--- src/rtl/data_mem_ctrl.sv ---
// Pipelined data memory with request/response handshake, byte enables and RD_LAT-cycle responses.
// Optional byte parity with a test-only injection input is enabled by defining DMEM_PARITY_EN.
module data_mem_ctrl #(
    parameter int DATA_W = 16,
    parameter int DEPTH  = 8,
    parameter int ADDR_W = 16,
    parameter int RD_LAT = 1
) (
    input  logic                clk,
    input  logic                rst,
    input  logic                req_valid,
    output logic                req_ready,
    input  logic                req_we,
    input  logic [ADDR_W-1:0]   req_addr,
    input  logic [DATA_W-1:0]   req_wdata,
    input  logic [DATA_W/8-1:0] req_be,
`ifdef DMEM_PARITY_EN
    input  logic                par_inj,
`endif
    output logic                rsp_valid,
    output logic [DATA_W-1:0]   rsp_rdata,
    output logic                rsp_err
);

    localparam int NB    = DATA_W / 8;
    localparam int IDX_W = (DEPTH > 1) ? $clog2(DEPTH) : 1;

    typedef enum logic {S_INIT, S_RUN} state_t;

    state_t             state_q, state_d;
    logic [IDX_W-1:0]   cnt_q, cnt_d;
    logic               init_we;

    logic [IDX_W-1:0]   idx;
    logic               oor;
    logic               accept;
    logic               rd_en;
    logic [IDX_W-1:0]   wr_idx;
    logic [NB-1:0]      wr_be;
    logic [DATA_W-1:0]  wr_data;
    logic [DATA_W-1:0]  rd_raw;
    logic [NB-1:0]      par_bad;

    logic               v0_q, rd0_q, oor0_q;
    logic               res_v, res_e;
    logic [DATA_W-1:0]  res_d;

    // FSM: state register
    always_ff @(posedge clk) begin
        if (rst) begin
            state_q <= S_INIT;
            cnt_q   <= '0;
        end else begin
            state_q <= state_d;
            cnt_q   <= cnt_d;
        end
    end

    // FSM: next state
    always_comb begin
        state_d = state_q;
        cnt_d   = cnt_q;
        if (state_q == S_INIT) begin
            cnt_d = cnt_q + 1'b1;
            if (cnt_q == IDX_W'(DEPTH - 1)) begin
                state_d = S_RUN;
            end
        end
    end

    // FSM: outputs
    always_comb begin
        req_ready = (state_q == S_RUN);
        init_we   = (state_q == S_INIT);
    end

    assign idx    = req_addr[IDX_W-1:0];
    assign accept = req_valid & req_ready;
    assign rd_en  = accept & ~req_we;

    generate
        if (ADDR_W > IDX_W) begin : g_oor
            assign oor = |req_addr[ADDR_W-1:IDX_W];
        end else begin : g_no_oor
            assign oor = 1'b0;
        end
    endgenerate

    // Single write port shared by the clearing walk and accepted in-range writes.
    always_comb begin
        wr_idx  = idx;
        wr_data = req_wdata;
        wr_be   = '0;
        if (init_we) begin
            wr_idx  = cnt_q;
            wr_data = '0;
            wr_be   = '1;
        end else if (accept && req_we && !oor) begin
            wr_be   = req_be;
        end
    end

    // One RAM per byte lane so byte enables map onto independent write ports.
    generate
        for (genvar gi = 0; gi < NB; gi++) begin : g_lane
            logic [7:0] mem_q [DEPTH];
            logic [7:0] rd_q;

            always_ff @(posedge clk) begin
                if (wr_be[gi]) begin
                    mem_q[wr_idx] <= wr_data[gi*8 +: 8];
                end
                if (rd_en) begin
                    rd_q <= mem_q[idx];
                end
            end
            assign rd_raw[gi*8 +: 8] = rd_q;

`ifdef DMEM_PARITY_EN
            logic par_mem_q [DEPTH];
            logic par_rd_q;

            // Injection flips the freshly computed byte-0 parity, so it needs byte 0 enabled.
            always_ff @(posedge clk) begin
                if (wr_be[gi]) begin
                    par_mem_q[wr_idx] <= (^wr_data[gi*8 +: 8]) ^ ((gi == 0) & ~init_we & par_inj);
                end
                if (rd_en) begin
                    par_rd_q <= par_mem_q[idx];
                end
            end
            assign par_bad[gi] = par_rd_q ^ (^rd_q);
`else
            assign par_bad[gi] = 1'b0;
`endif
        end
    endgenerate

    // Stage 0 runs alongside the RAM read register.
    always_ff @(posedge clk) begin
        if (rst) begin
            v0_q   <= 1'b0;
            rd0_q  <= 1'b0;
            oor0_q <= 1'b0;
        end else begin
            v0_q   <= accept;
            rd0_q  <= accept & ~req_we & ~oor;
            oor0_q <= accept & oor;
        end
    end

    assign res_v = v0_q;
    assign res_d = rd0_q ? rd_raw : '0;
    assign res_e = oor0_q | (rd0_q & (|par_bad));

    generate
        if (RD_LAT == 1) begin : g_lat1
            assign rsp_valid = res_v;
            assign rsp_rdata = res_d;
            assign rsp_err   = res_e;
        end else begin : g_pipe
            logic [RD_LAT-2:0] pv_q;
            logic [RD_LAT-2:0] pe_q;
            logic [DATA_W-1:0] pd_q [RD_LAT-1];

            always_ff @(posedge clk) begin
                if (rst) begin
                    pv_q <= '0;
                    pe_q <= '0;
                    for (int s = 0; s < RD_LAT - 1; s++) begin
                        pd_q[s] <= '0;
                    end
                end else begin
                    pv_q[0] <= res_v;
                    pe_q[0] <= res_e;
                    pd_q[0] <= res_d;
                    for (int s = 1; s < RD_LAT - 1; s++) begin
                        pv_q[s] <= pv_q[s-1];
                        pe_q[s] <= pe_q[s-1];
                        pd_q[s] <= pd_q[s-1];
                    end
                end
            end

            assign rsp_valid = pv_q[RD_LAT-2];
            assign rsp_rdata = pd_q[RD_LAT-2];
            assign rsp_err   = pe_q[RD_LAT-2];
        end
    endgenerate

endmodule

--- config.mk ---
export PLATFORM = asap7
export DESIGN_NAME = data_mem_ctrl
export DESIGN_NICKNAME = d
export VERILOG_FILES = /design/src/rtl/data_mem_ctrl.sv
export SDC_FILE = /design/constraint.sdc
export NUM_CORES = 1
export LEC_CHECK = 0
export BUFFER_PORTS_ARGS = -buffer_cell BUFx4_ASAP7_75t_R
export CAP_MARGIN = 5
export CELL_PAD_IN_SITES_DETAIL_PLACEMENT = 0
export CELL_PAD_IN_SITES_GLOBAL_PLACEMENT = 1
export CORE_MARGIN = 3
export CORE_UTILIZATION = 40
export CORNER = BC
export CTS_CLUSTER_DIAMETER = 30
export DETAILED_ROUTE_END_ITERATION = 7
export PLACE_DENSITY = 0.76
export SYNTH_ARGS = -nofsm -noshare
export SYNTH_HDL_FRONTEND = slang
export SYNTH_SLANG_ARGS = --single-unit
--- constraint.sdc ---
# times in ps, capacitances in fF
create_clock -name clk -period 200 [get_ports clk]
set_input_delay 30 -clock clk [delete_from_list [all_inputs] [get_ports clk]]
set_output_delay 30 -clock clk [all_outputs]
set_load 2 [all_outputs]
==> results of run 1 <==
[per-stage QoR]
| step | total power (W) | TNS [ps] | hold slack [ps] | utilization, % |
|---|---|---|---|---|
| finish | 0.00282 | 0 | 4.91 | 46.7 |
| global route | 0.00288 | -147 | 1.36 | 46.7 |
| CTS | 0.00282 | 0 | 0.279 | 46.4 |
| detailed placement | 0.00153 | -1871 | 42.9 | 43.7 |
| floorplan | 0.00144 | 0 | 24.7 | - |
| global placement | 0.00153 | -1866 | 42.6 | 43.7 |
[state kept, by name, indices dropped and copies added (netlist names)]
register and flops:
rd0_q 1, g_lane.rd_q 16, oor0_q 1, g_lane.mem_q 128
cnt_q 3, req_ready 1, rsp_valid 1
[kinds of logic after synthesis]
family                 count (synthesis)
AO/OA/AOI/OAI                        263
flip-flops                           151
buffers and inverters                227
AND/OR/NAND/NOR                      275
XOR/XNOR                               2
[critical path: cells and delay by family, from the launching register on]
| kind | cells | cell delay, ps |
|---|---|---|
| AO/OA/AOI/OAI | 3 | 68 |
| buffers and inverters | 3 | 57 |
| flip-flops | 1 | 44 |
| AND/OR/NAND/NOR | 1 | 12 |
[power groups by stage]
stage	Clock, W	Sequential, W	Combinational, W
global placement	0	0.00123	0.000293
finish	0.00132	0.00120	0.000304
floorplan	0	0.00123	0.000214
global route	0.00137	0.00120	0.000316
CTS	0.00133	0.00120	0.000296
detailed placement	0	0.00123	0.000293
[layer usage]
metal | wire length [um] | up-vias
M1 | - | 3377
M4 | 304 | 44
M3 | 1150 | 509
M5 | 77 | 0
M2 | 1130 | 4548
M6 | 0 | 0
M7 | 0 | -
[synthesized netlist by cell type, drive strengths merged (4+ instances only)]
cell    count  share of area, %
OA211      48               4.9
OA21       17               1.5
AO211      16               3.2
NAND2      53               4.0
AND5      130                14
DFFHQN    151                38
AND2        5              0.38
BUF        86               6.2
AO21      179                15
AND3        4              0.30
OR4         4              0.36
INV       141               5.4
OR3        25               1.9
NOR2       52               4.0
[layout make-up]
cell class / count / area (um2) / share of cell area, %
Clock buffer: 25 / 5.82 / 4.48
Clock inverter: 7 / 0.510 / 0.393
Inverter: 141 / 6.20 / 4.77
Multi-Input combinational cell: 540 / 57.5 / 44.3
Sequential cell: 151 / 44.0 / 33.9
Tap cell: 122 / 3.56 / 2.74
Timing Repair Buffer: 109 / 12.3 / 9.47
[worst paths after layout]
kind,end,from
setup / recovery,g_lane[1].mem_q[4][1]$_DFFE_PP_,req_ready$_SDFF_PP0_
hold / removal,g_lane[0].mem_q[2][7]$_DFFE_PP_,req_wdata[7]
setup reg to reg,g_lane[1].mem_q[4][1]$_DFFE_PP_,req_ready$_SDFF_PP0_
hold reg to reg,g_lane[1].mem_q[0][7]$_DFFE_PP_,g_lane[1].mem_q[0][7]$_DFFE_PP_
[repair_timing]
action | in CTS | in global routing
pin swaps | 1 | 4
setup buffers | 3 | 3
hold endpoints to repair | 7 | 0
endpoints found under the setup margin | 5 | 144
gates cloned | 1 | 1
hold buffers | 5 | 0
gates resized for setup | 6 | 12
==> key figures, run 1 <==
Run status
  – Status: finished clean

Setup path
  – Critical path's slowest cell: DFFHQNx1
  – CP startpoint kind: flop
  – CP Cell Sequence: INVx3 > BUFx6f > NOR2x1 > AOI21x1 > BUFx10 > AO211x2 > AO21x2
  – R2R setup slack: 1 ps
  – Critical Path Fanout Max: 36
  – R2R depth: 7
  – WS Path Type: flop to flop
  – Arrival @ worst endpoint: 252 ps
  – Critical Path Max Stage Delay: 44 ps
  – Critical Path RT: 254 ps
  – Worst Setup End Kind: flop

Detailed routing
  – Antenna Violating Nets Remaining: 0
  – Pre-antenna DRT Iters: 4
  – Starting DRC count in detailed routing: 233
  – Wire per inst: 2.43 um
  – Via count: 8478
  – Routed wire length: 2660 um
  – Via density: 7.74
  – DRC: 0

Clocking
  – CTS H-tree depth: 4
  – Clock Tree Root: BUFx4
  – Longest Clk Path Bufs: 2
  – Worst-path clk slew: 13 ps
  – CTS tree: done
  – Number of CTS-inserted buffers: 17
  – Worst skew pair latency: 63 ps
  – CTS Sinks: 151

Floorplanning
  – Num rows: 61
  – Num ports: 57
  – Starting Density: 41.3%
  – Die area: 527 um2
  – Die Y: 22.9 um
  – Core area: 278 um2
  – Die width: 22.9 um

GRT
  – M2 global-route usage: 14.6%
  – Pin count of the biggest net entering global routing: 44
  – Overall Global Routing Usage: 5.93%
  – M4 Use GR: 2.30%
  – Grt total ovfl: 0
  – Vias in the first global route: 7383
  – M3 global-route usage: 10.4%
  – First-pass GRT wire length: 4040 um
  – Layer with the highest usage: M2

Cells and area
  – Final cell count without fillers: 1095
  – Syn-to-layout area delta: 13.1%
  – Most common cell after layout, fill and taps aside: DFFHQNx1
  – Most frequent cells in the layout: DFFHQNx1 (151), INVx1 (140), AND5x1 (128)
  – Diode count: 0
  – Fin area: 130 um2
  – Share of layout cells above drive strength 1: 36.5%
  – Layout fillers: 1411
  – Post-layout net count: 998

Synth
  – Ys async rst share: 0%
  – Post-Synthesis Cells: 918
  – Main flop type after synthesis: DFFHQNx1
  – Post-Syn Area: 115 um2
  – Simple-gate share of the synthesized area: 24.7%
  – Warnings, synthesis: 1
  – Post-synthesis sequential area ratio: 38.3%
  – Post-synthesis cell type count: 25
  – Adder-Cell Fraction of Synth Area: 0%
  – Syn_nets: 956
  – Xor and xnor area share after synthesis: 0.279%
  – Compound-cell area share of the yosys netlist: 25.1%
  – Seq cells post-synth: 151
  – Largest family of logic cells by synthesized area: compound AO/OA/AOI/OAI gates
  – Post-Syn Area per Cell: 0.125 um2

STA
  – Worst setup slack after layout: 1.38 ps
  – Rel. slew slack: 75.4%
  – Final Max Tran Viols: 0
  – RSZ-0062 raised after global routing: true
  – Fin crit period: 199 ps
  – Clock skew: 4.15 ps
  – Hold Violations, Final: 0
  – Setup violators final: 0
  – Fmax: 5030 MHz
  – Final worst path period share: 99.3%
  – Worst-Margin Slew: 78.7 ps

Power and ir drop
  – Switching portion of total power: 23.6%
  – Pwr dens: 21700 nW/um2
  – Sequential share of power: 42.4%
  – Pleak: 89.9 nW
  – Clock power share: 46.8%
  – P_sw: 0.000665 W
  – Pint: 0.00216 W
  – Combinational share of power: 10.8%
  – Max VDD drop: 7.93 mV

Placement
  – Input/output buffers: 56
  – Inst Count DP: 1050
  – GP Congestion: 0.544
  – Place WS: -17.4 ps
  – Dpl hpwl: 1790 um
  – Placed Area: 122 um2

Min path
  – Worst hold-check path type: primary input to flop
  – Hold depth: 3

Run
  – Max-Cap Viols: 0
Power figures use the tool's default switching activity.
==> run 2, diff against run 1 <==
--- a/config.mk
+++ b/config.mk
@@ -12,6 +12,7 @@
 export CORE_MARGIN = 3
 export CORE_UTILIZATION = 40
 export CORNER = BC
+export CTS_BUF_LIST = BUFx4_ASAP7_75t_R
 export CTS_CLUSTER_DIAMETER = 30
 export DETAILED_ROUTE_END_ITERATION = 7
 export PLACE_DENSITY = 0.76
==> key figures, run 2 (synthesized netlist as in run 1, its figures left out) <==
Setup path
  – Arrival @ worst endpoint: 246 ps (was 252 ps)
  – Critical path's slowest cell: DFFHQNx1 (unchanged)
  – Worst Setup End Kind: flop (unchanged)
  – WS Path Type: flop to flop (unchanged)
  – CP startpoint kind: flop (unchanged)
  – Largest delay share family, worst path: simple AND/OR/NAND/NOR gates (was compound AO/OA/AOI/OAI gates)
  – Critical path depth: 7 (unchanged)
  – Crit path buffers/inverters: 3 (unchanged)
  – Crit path from: req_ready$_SDFF_PP0_ (unchanged)
  – Critical Path Max Stage Delay: 46 ps (was 44 ps)
  – Reg2reg start: req_ready$_SDFF_PP0_ (unchanged)
  – Critical Path RT: 248 ps (was 254 ps)
  – R2R depth: 7 (unchanged)
  – CP Cell Sequence: INVx3 > BUFx3 > OR3x2 > OAI21x1 > BUFx6f > AND5x1 > AO21x2 (was INVx3 > BUFx6f > NOR2x1 > AOI21x1 > BUFx10 > AO211x2 > AO21x2)
  – Critical Path Fanout Max: 16 (was 36)

Floorplanning
  – Starting Density: 41.3% (unchanged)
  – Num rows: 61 (unchanged)
  – Num ports: 57 (unchanged)
  – Die width: 22.9 um (unchanged)
  – Die Y: 22.9 um (unchanged)
  – Die area: 527 um2 (unchanged)
  – Core area: 278 um2 (unchanged)

Clocking
  – CTS Sinks: 151 (unchanged)
  – Clock Tree Root: BUFx4 (unchanged)
  – CTS H-tree depth: 4 (unchanged)
  – Number of CTS-inserted buffers: 17 (unchanged)
  – Worst skew pair latency: 57 ps (was 63 ps)
  – Worst-path clk slew: 20 ps (was 13 ps)
  – Longest Clk Path Bufs: 2 (unchanged)
  – CTS tree: done (unchanged)

STA
  – Setup violators final: 0 (unchanged)
  – Rel. slew slack: 77.8% (was 75.4%)
  – Final worst path period share: 99.2% (was 99.3%)
  – Fmax: 5040 MHz (was 5030 MHz)
  – RSZ-0062 raised after global routing: true (unchanged)
  – Fin crit period: 198 ps (was 199 ps)
  – Worst hold margin: 9.36 ps (was 4.91 ps)
  – Setup TNS: 0 ps (unchanged)
  – Worst-Margin Slew: 71.2 ps (was 78.7 ps)
  – Final Max Tran Viols: 0 (unchanged)
  – Hold Violations, Final: 0 (unchanged)
  – Clock skew: 4.40 ps (was 4.15 ps)

Detailed routing
  – Via count: 8442 (was 8478)
  – Pre-antenna DRT Iters: 4 (unchanged)
  – Via density: 7.74 (about the same)
  – Routed wire length: 2640 um (was 2660 um)
  – M3 WL: 1140 um (was 1150 um)
  – M2 wire length: 1120 um (was 1130 um)
  – Starting DRC count in detailed routing: 219 (was 233)
  – Wire per inst: 2.42 um (was 2.43 um)
  – DR WL M4: 296 um (was 304 um)
  – DRC: 0 (unchanged)
  – Antenna Violating Nets Remaining: 0 (unchanged)

Power and ir drop
  – Pleak: 84.6 nW (was 89.9 nW)
  – Max VDD drop: 4.51 mV (was 7.93 mV)
  – Total power: 0.00219 W (was 0.00282 W)
  – Pwr dens: 17400 nW/um2 (was 21700 nW/um2)

GRT
  – Overall Global Routing Usage: 5.90% (was 5.93%)
  – Vias in the first global route: 7370 (was 7383)
  – Grt total ovfl: 0 (unchanged)
  – Pin count of the biggest net entering global routing: 44 (unchanged)
  – First-pass GRT wire length: 4030 um (was 4040 um)

Cells and area
  – Post-layout net count: 994 (was 998)
  – Fin area: 126 um2 (was 130 um2)
  – Most frequent cells in the layout: DFFHQNx1 (151), INVx1 (140), AND5x1 (128) (unchanged)
  – Area of the multi-input gates: 57.5 um2 (about the same)
  – Syn-to-layout area delta: 9.40% (was 13.1%)
  – Final cell count without fillers: 1091 (was 1095)
  – Layout fillers: 1435 (was 1411)
  – Flip-flop count of the largest register after layout: 128 (unchanged)
  – Top Registers: g_lane.mem_q (128), g_lane.rd_q (16), cnt_q (3) (unchanged)
  – Most common cell after layout, fill and taps aside: DFFHQNx1 (unchanged)
  – Seq. cell area: 44.0 um2 (unchanged)
  – Diode count: 0 (unchanged)
  – Largest reg by FF count: g_lane.mem_q (unchanged)
  – Share of layout cells above drive strength 1: 36.1% (was 36.5%)

Placement
  – Dpl hpwl: 1790 um (unchanged)
  – Placed Area: 122 um2 (unchanged)
  – Input/output buffers: 56 (unchanged)
  – GP Congestion: 0.544 (unchanged)
  – Inst Count DP: 1050 (unchanged)

Min path
  – Hold path start: req_wdata[7] (unchanged)
  – Worst hold-check path type: primary input to flop (unchanged)
  – Hold depth: 3 (unchanged)

Run
  – Max-Cap Viols: 0 (unchanged)

Run status
  – Status: finished clean (unchanged)
-- run 2: changes by cell type in the layout (fill, tap and decap cells not counted), moves of 2 or more --
cell	previous run	this run
INVx4	0	5
BUFx2	7	5
BUFx24	5	0
BUFx4f	2	0
BUFx3	18	20
BUFx4	58	74
BUFx10	18	0
-- run 2: routing by layer --
metal	up-vias	GRT usage, %	part of all wire [%]
M2	4548	14.6	42
M5	0	1.77	3.0
M7	-	0	0
M1	3369	-	-
M6	0	0	0
M4	57	2.24	11
M3	468	10.3	43
-- run 2: path summary, 6_finish.rpt --
path                                          end  slack, ps
setup / recovery  g_lane[0].mem_q[7][5]$_DFFE_PP_          2
hold / removal    g_lane[0].mem_q[3][7]$_DFFE_PP_          9
setup reg to reg  g_lane[0].mem_q[7][5]$_DFFE_PP_          2
hold reg to reg   g_lane[1].mem_q[0][7]$_DFFE_PP_         45
-- run 2: metrics by stage --
step | util (%) | setup slack, ps
2_1_floorplan | - | 1.45
3_3_place_gp | 43.7 | -17.5
3_5_place_dp | 43.7 | -17.4
4_1_cts | 45.1 | 1.05
5_1_grt | 45.1 | -5.20
6_report | 45.1 | 1.67
-- run 2: cell type report --
type                    count  area share, %
clock buffers              19           1.54
inverters                 141           4.93
clock inverters            13          0.800
repair buffers            105           9.12
flip-flops and latches    151           35.0
well taps                 122           2.83
multi-input cells         540           45.7
-- run 2: power by group --
part	internal, W	switching (W)	total (W)
Combinational	0.000130	0.000168	0.000297
Clock	0.000260	0.000441	0.000701
Sequential	0.00117	0.0000208	0.00119
-- run 2: tightest hold or removal path, delay by kind of cell --
kind / cells / cell delay, ps
AO/OA/AOI/OAI: 1 / 14
buffers and inverters: 1 / 19
AND/OR/NAND/NOR: 1 / 17
-- run 2: repair_timing --
item / in CTS / in global routing
gates resized for setup: 5 / 4
hold endpoints to repair: 5 / 0
endpoints found under the setup margin: 1 / 86
pin swaps: 0 / 3
setup buffers: 4 / 0
hold buffers: 5 / 0
==> run 3, diff against run 2 <==
--- a/config.mk
+++ b/config.mk
@@ -9,12 +9,12 @@
 export CAP_MARGIN = 5
 export CELL_PAD_IN_SITES_DETAIL_PLACEMENT = 0
 export CELL_PAD_IN_SITES_GLOBAL_PLACEMENT = 1
-export CORE_MARGIN = 3
 export CORE_UTILIZATION = 40
 export CORNER = BC
 export CTS_BUF_LIST = BUFx4_ASAP7_75t_R
 export CTS_CLUSTER_DIAMETER = 30
 export DETAILED_ROUTE_END_ITERATION = 7
+export MAX_ROUTING_LAYER = M5
 export PLACE_DENSITY = 0.76
 export SYNTH_ARGS = -nofsm -noshare
 export SYNTH_HDL_FRONTEND = slang
==> key figures, run 3 (synthesized netlist as in run 1, its figures left out) <==
STA
  – Final worst path period share: 99.6% (was 99.2%)
  – Worst-Margin Slew: 84.1 ps (was 71.2 ps)
  – Final Max Tran Viols: 0 (unchanged)
  – Worst setup slack after layout: 0.713 ps (was 1.67 ps)
  – Hold Violations, Final: 0 (unchanged)
  – Setup violators final: 0 (unchanged)
  – Fin crit period: 199 ps (was 198 ps)
  – Fmax: 5020 MHz (was 5040 MHz)
  – Rel. slew slack: 73.7% (was 77.8%)
  – Worst hold margin: 4.41 ps (was 9.36 ps)
  – Clock skew: 4.92 ps (was 4.40 ps)

GRT
  – M2 global-route usage: 23.0% (was 14.6%)
  – M3 global-route usage: 15.3% (was 10.3%)
  – Grt total ovfl: 0 (unchanged)
  – Overall Global Routing Usage: 11.3% (was 5.90%)
  – M4 Use GR: 2.06% (was 2.24%)
  – First-pass GRT wire length: 3970 um (was 4030 um)
  – Layer with the highest usage: M2 (unchanged)
  – Vias in the first global route: 7388 (was 7370)
  – Pin count of the biggest net entering global routing: 73 (was 44)

Floorplanning
  – Die width: 18.9 um (was 22.9 um)
  – Starting Density: 40.6% (was 41.3%)
  – Core area: 283 um2 (was 278 um2)
  – Die Y: 18.9 um (was 22.9 um)
  – Num rows: 62 (was 61)
  – Die area: 359 um2 (was 527 um2)
  – Num ports: 57 (unchanged)

Power and ir drop
  – Clock power share: 32.3% (was 32.1%)
  – Switching portion of total power: 28.6% (was 28.8%)
  – Pleak: 85.3 nW (was 84.6 nW)
  – Max VDD drop: 4.83 mV (was 4.51 mV)
  – Combinational share of power: 13.7% (was 13.6%)
  – Pwr dens: 17400 nW/um2 (about the same)
  – Pint: 0.00157 W (was 0.00156 W)
  – P_sw: 0.000627 W (was 0.000630 W)
  – Sequential share of power: 54.0% (was 54.3%)

Detailed routing
  – Wire per inst: 2.34 um (was 2.42 um)
  – Pre-antenna DRT Iters: 4 (unchanged)
  – Routed wire length: 2560 um (was 2640 um)
  – Via density: 7.69 (was 7.74)
  – Starting DRC count in detailed routing: 310 (was 219)
  – DRC: 0 (unchanged)
  – Via count: 8424 (was 8442)
  – Antenna Violating Nets Remaining: 0 (unchanged)

Cells and area
  – Diode count: 0 (unchanged)
  – Top Registers: g_lane.mem_q (128), g_lane.rd_q (16), cnt_q (3) (unchanged)
  – Most common cell after layout, fill and taps aside: DFFHQNx1 (unchanged)
  – Most frequent cells in the layout: DFFHQNx1 (151), INVx1 (140), AND5x1 (128) (unchanged)
  – Final cell count without fillers: 1095 (was 1091)
  – Largest reg by FF count: g_lane.mem_q (unchanged)
  – Syn-to-layout area delta: 9.92% (was 9.40%)
  – Post-layout net count: 996 (was 994)
  – Util after Layout: 44.6% (was 45.1%)
  – Fin area: 126 um2 (about the same)
  – Share of layout cells above drive strength 1: 36.1% (about the same)
  – Flip-flop count of the largest register after layout: 128 (unchanged)

Run status
  – Status: finished clean (unchanged)

Setup path
  – Critical Path Fanout Max: 51 (was 16)
  – R2R setup slack: 0.7 ps (was 2 ps)
  – CP startpoint kind: flop (unchanged)
  – WS Path Type: flop to flop (unchanged)
  – R2R depth: 6 (was 7)
  – Arrival @ worst endpoint: 247 ps (was 246 ps)
  – Critical Path RT: 248 ps (about the same)
  – Worst Setup End Kind: flop (unchanged)

Placement
  – Dpl hpwl: 1700 um (was 1790 um)
  – Inst Count DP: 1055 (was 1050)
  – Place WS: -19.6 ps (was -17.4 ps)
  – Placed Area: 123 um2 (was 122 um2)
  – Input/output buffers: 56 (unchanged)
  – GP Congestion: 0.617 (was 0.544)

Clocking
  – CTS tree: done (unchanged)
  – Longest Clk Path Bufs: 2 (unchanged)
  – Worst skew pair latency: 58 ps (was 57 ps)
  – CTS H-tree depth: 4 (unchanged)
  – CTS Sinks: 151 (unchanged)
  – Worst-path clk slew: 22 ps (was 20 ps)
  – Number of CTS-inserted buffers: 17 (unchanged)
  – Clock Tree Root: BUFx4 (unchanged)

Run
  – Max-Cap Viols: 0 (unchanged)

Min path
  – Worst hold-check path type: primary input to flop (unchanged)
  – Hold depth: 4 (was 3)
[run 3: worst paths after layout]
| path | to | startpoint |
|---|---|---|
| setup / recovery | g_lane[1].mem_q[4][1]$_DFFE_PP_ | req_ready$_SDFF_PP0_ |
| setup reg to reg | g_lane[1].mem_q[4][1]$_DFFE_PP_ | req_ready$_SDFF_PP0_ |
| hold reg to reg | g_lane[1].mem_q[3][7]$_DFFE_PP_ | g_lane[1].mem_q[3][7]$_DFFE_PP_ |
| hold / removal | req_ready$_SDFF_PP0_ | rst |
[run 3: power by group through the flow]
stage | logic (W) | registers [W] | clock network [W]
2_1_floorplan | 0.000214 | 0.00123 | 0
3_3_place_gp | 0.000297 | 0.00123 | 0
3_5_place_dp | 0.000298 | 0.00123 | 0
4_1_cts | 0.000299 | 0.00119 | 0.000712
5_1_grt | 0.000313 | 0.00119 | 0.000744
6_report | 0.000301 | 0.00119 | 0.000709
[run 3: what timing repair did]
action                     4_1_cts  5_1_grt
hold buffers                     3        1
resized for setup                0        1
setup buffers                    0        4
setup endpoints to repair        0       48
hold endpoints to repair         7        1
[run 3: final cells by class]
class	count	area [um2]
Clock buffer	20	2.04
Clock inverter	12	0.962
Fill cell	1456	157
Inverter	141	6.20
Multi-Input combinational cell	540	57.5
Sequential cell	151	44.0
Tap cell	124	3.62
Timing Repair Buffer	107	12.0
[run 3: metal layers]
metal | vias up | wire length [um]
M7 | - | 0
M6 | 0 | 0
M5 | 0 | 51
M4 | 37 | 199
M3 | 436 | 1150
M2 | 4578 | 1170
M1 | 3373 | -
[run 3: worst max-delay path: stages, from the launching register on]
cell and delay (ps):
DFFHQNx1 45, INVx3 17, BUFx3 17, BUFx6f 22, BUFx6f 26, AND5x1 27, AO21x2 13
[run 3: through the flow]
stage	setup TNS, ps	total power (W)
after global placement	-2028	0.00153
after detailed placement	-2101	0.00153
after global routing	-0.299	0.00225
final	0	0.00220
after CTS	0	0.00220
after floorplan	0	0.00144
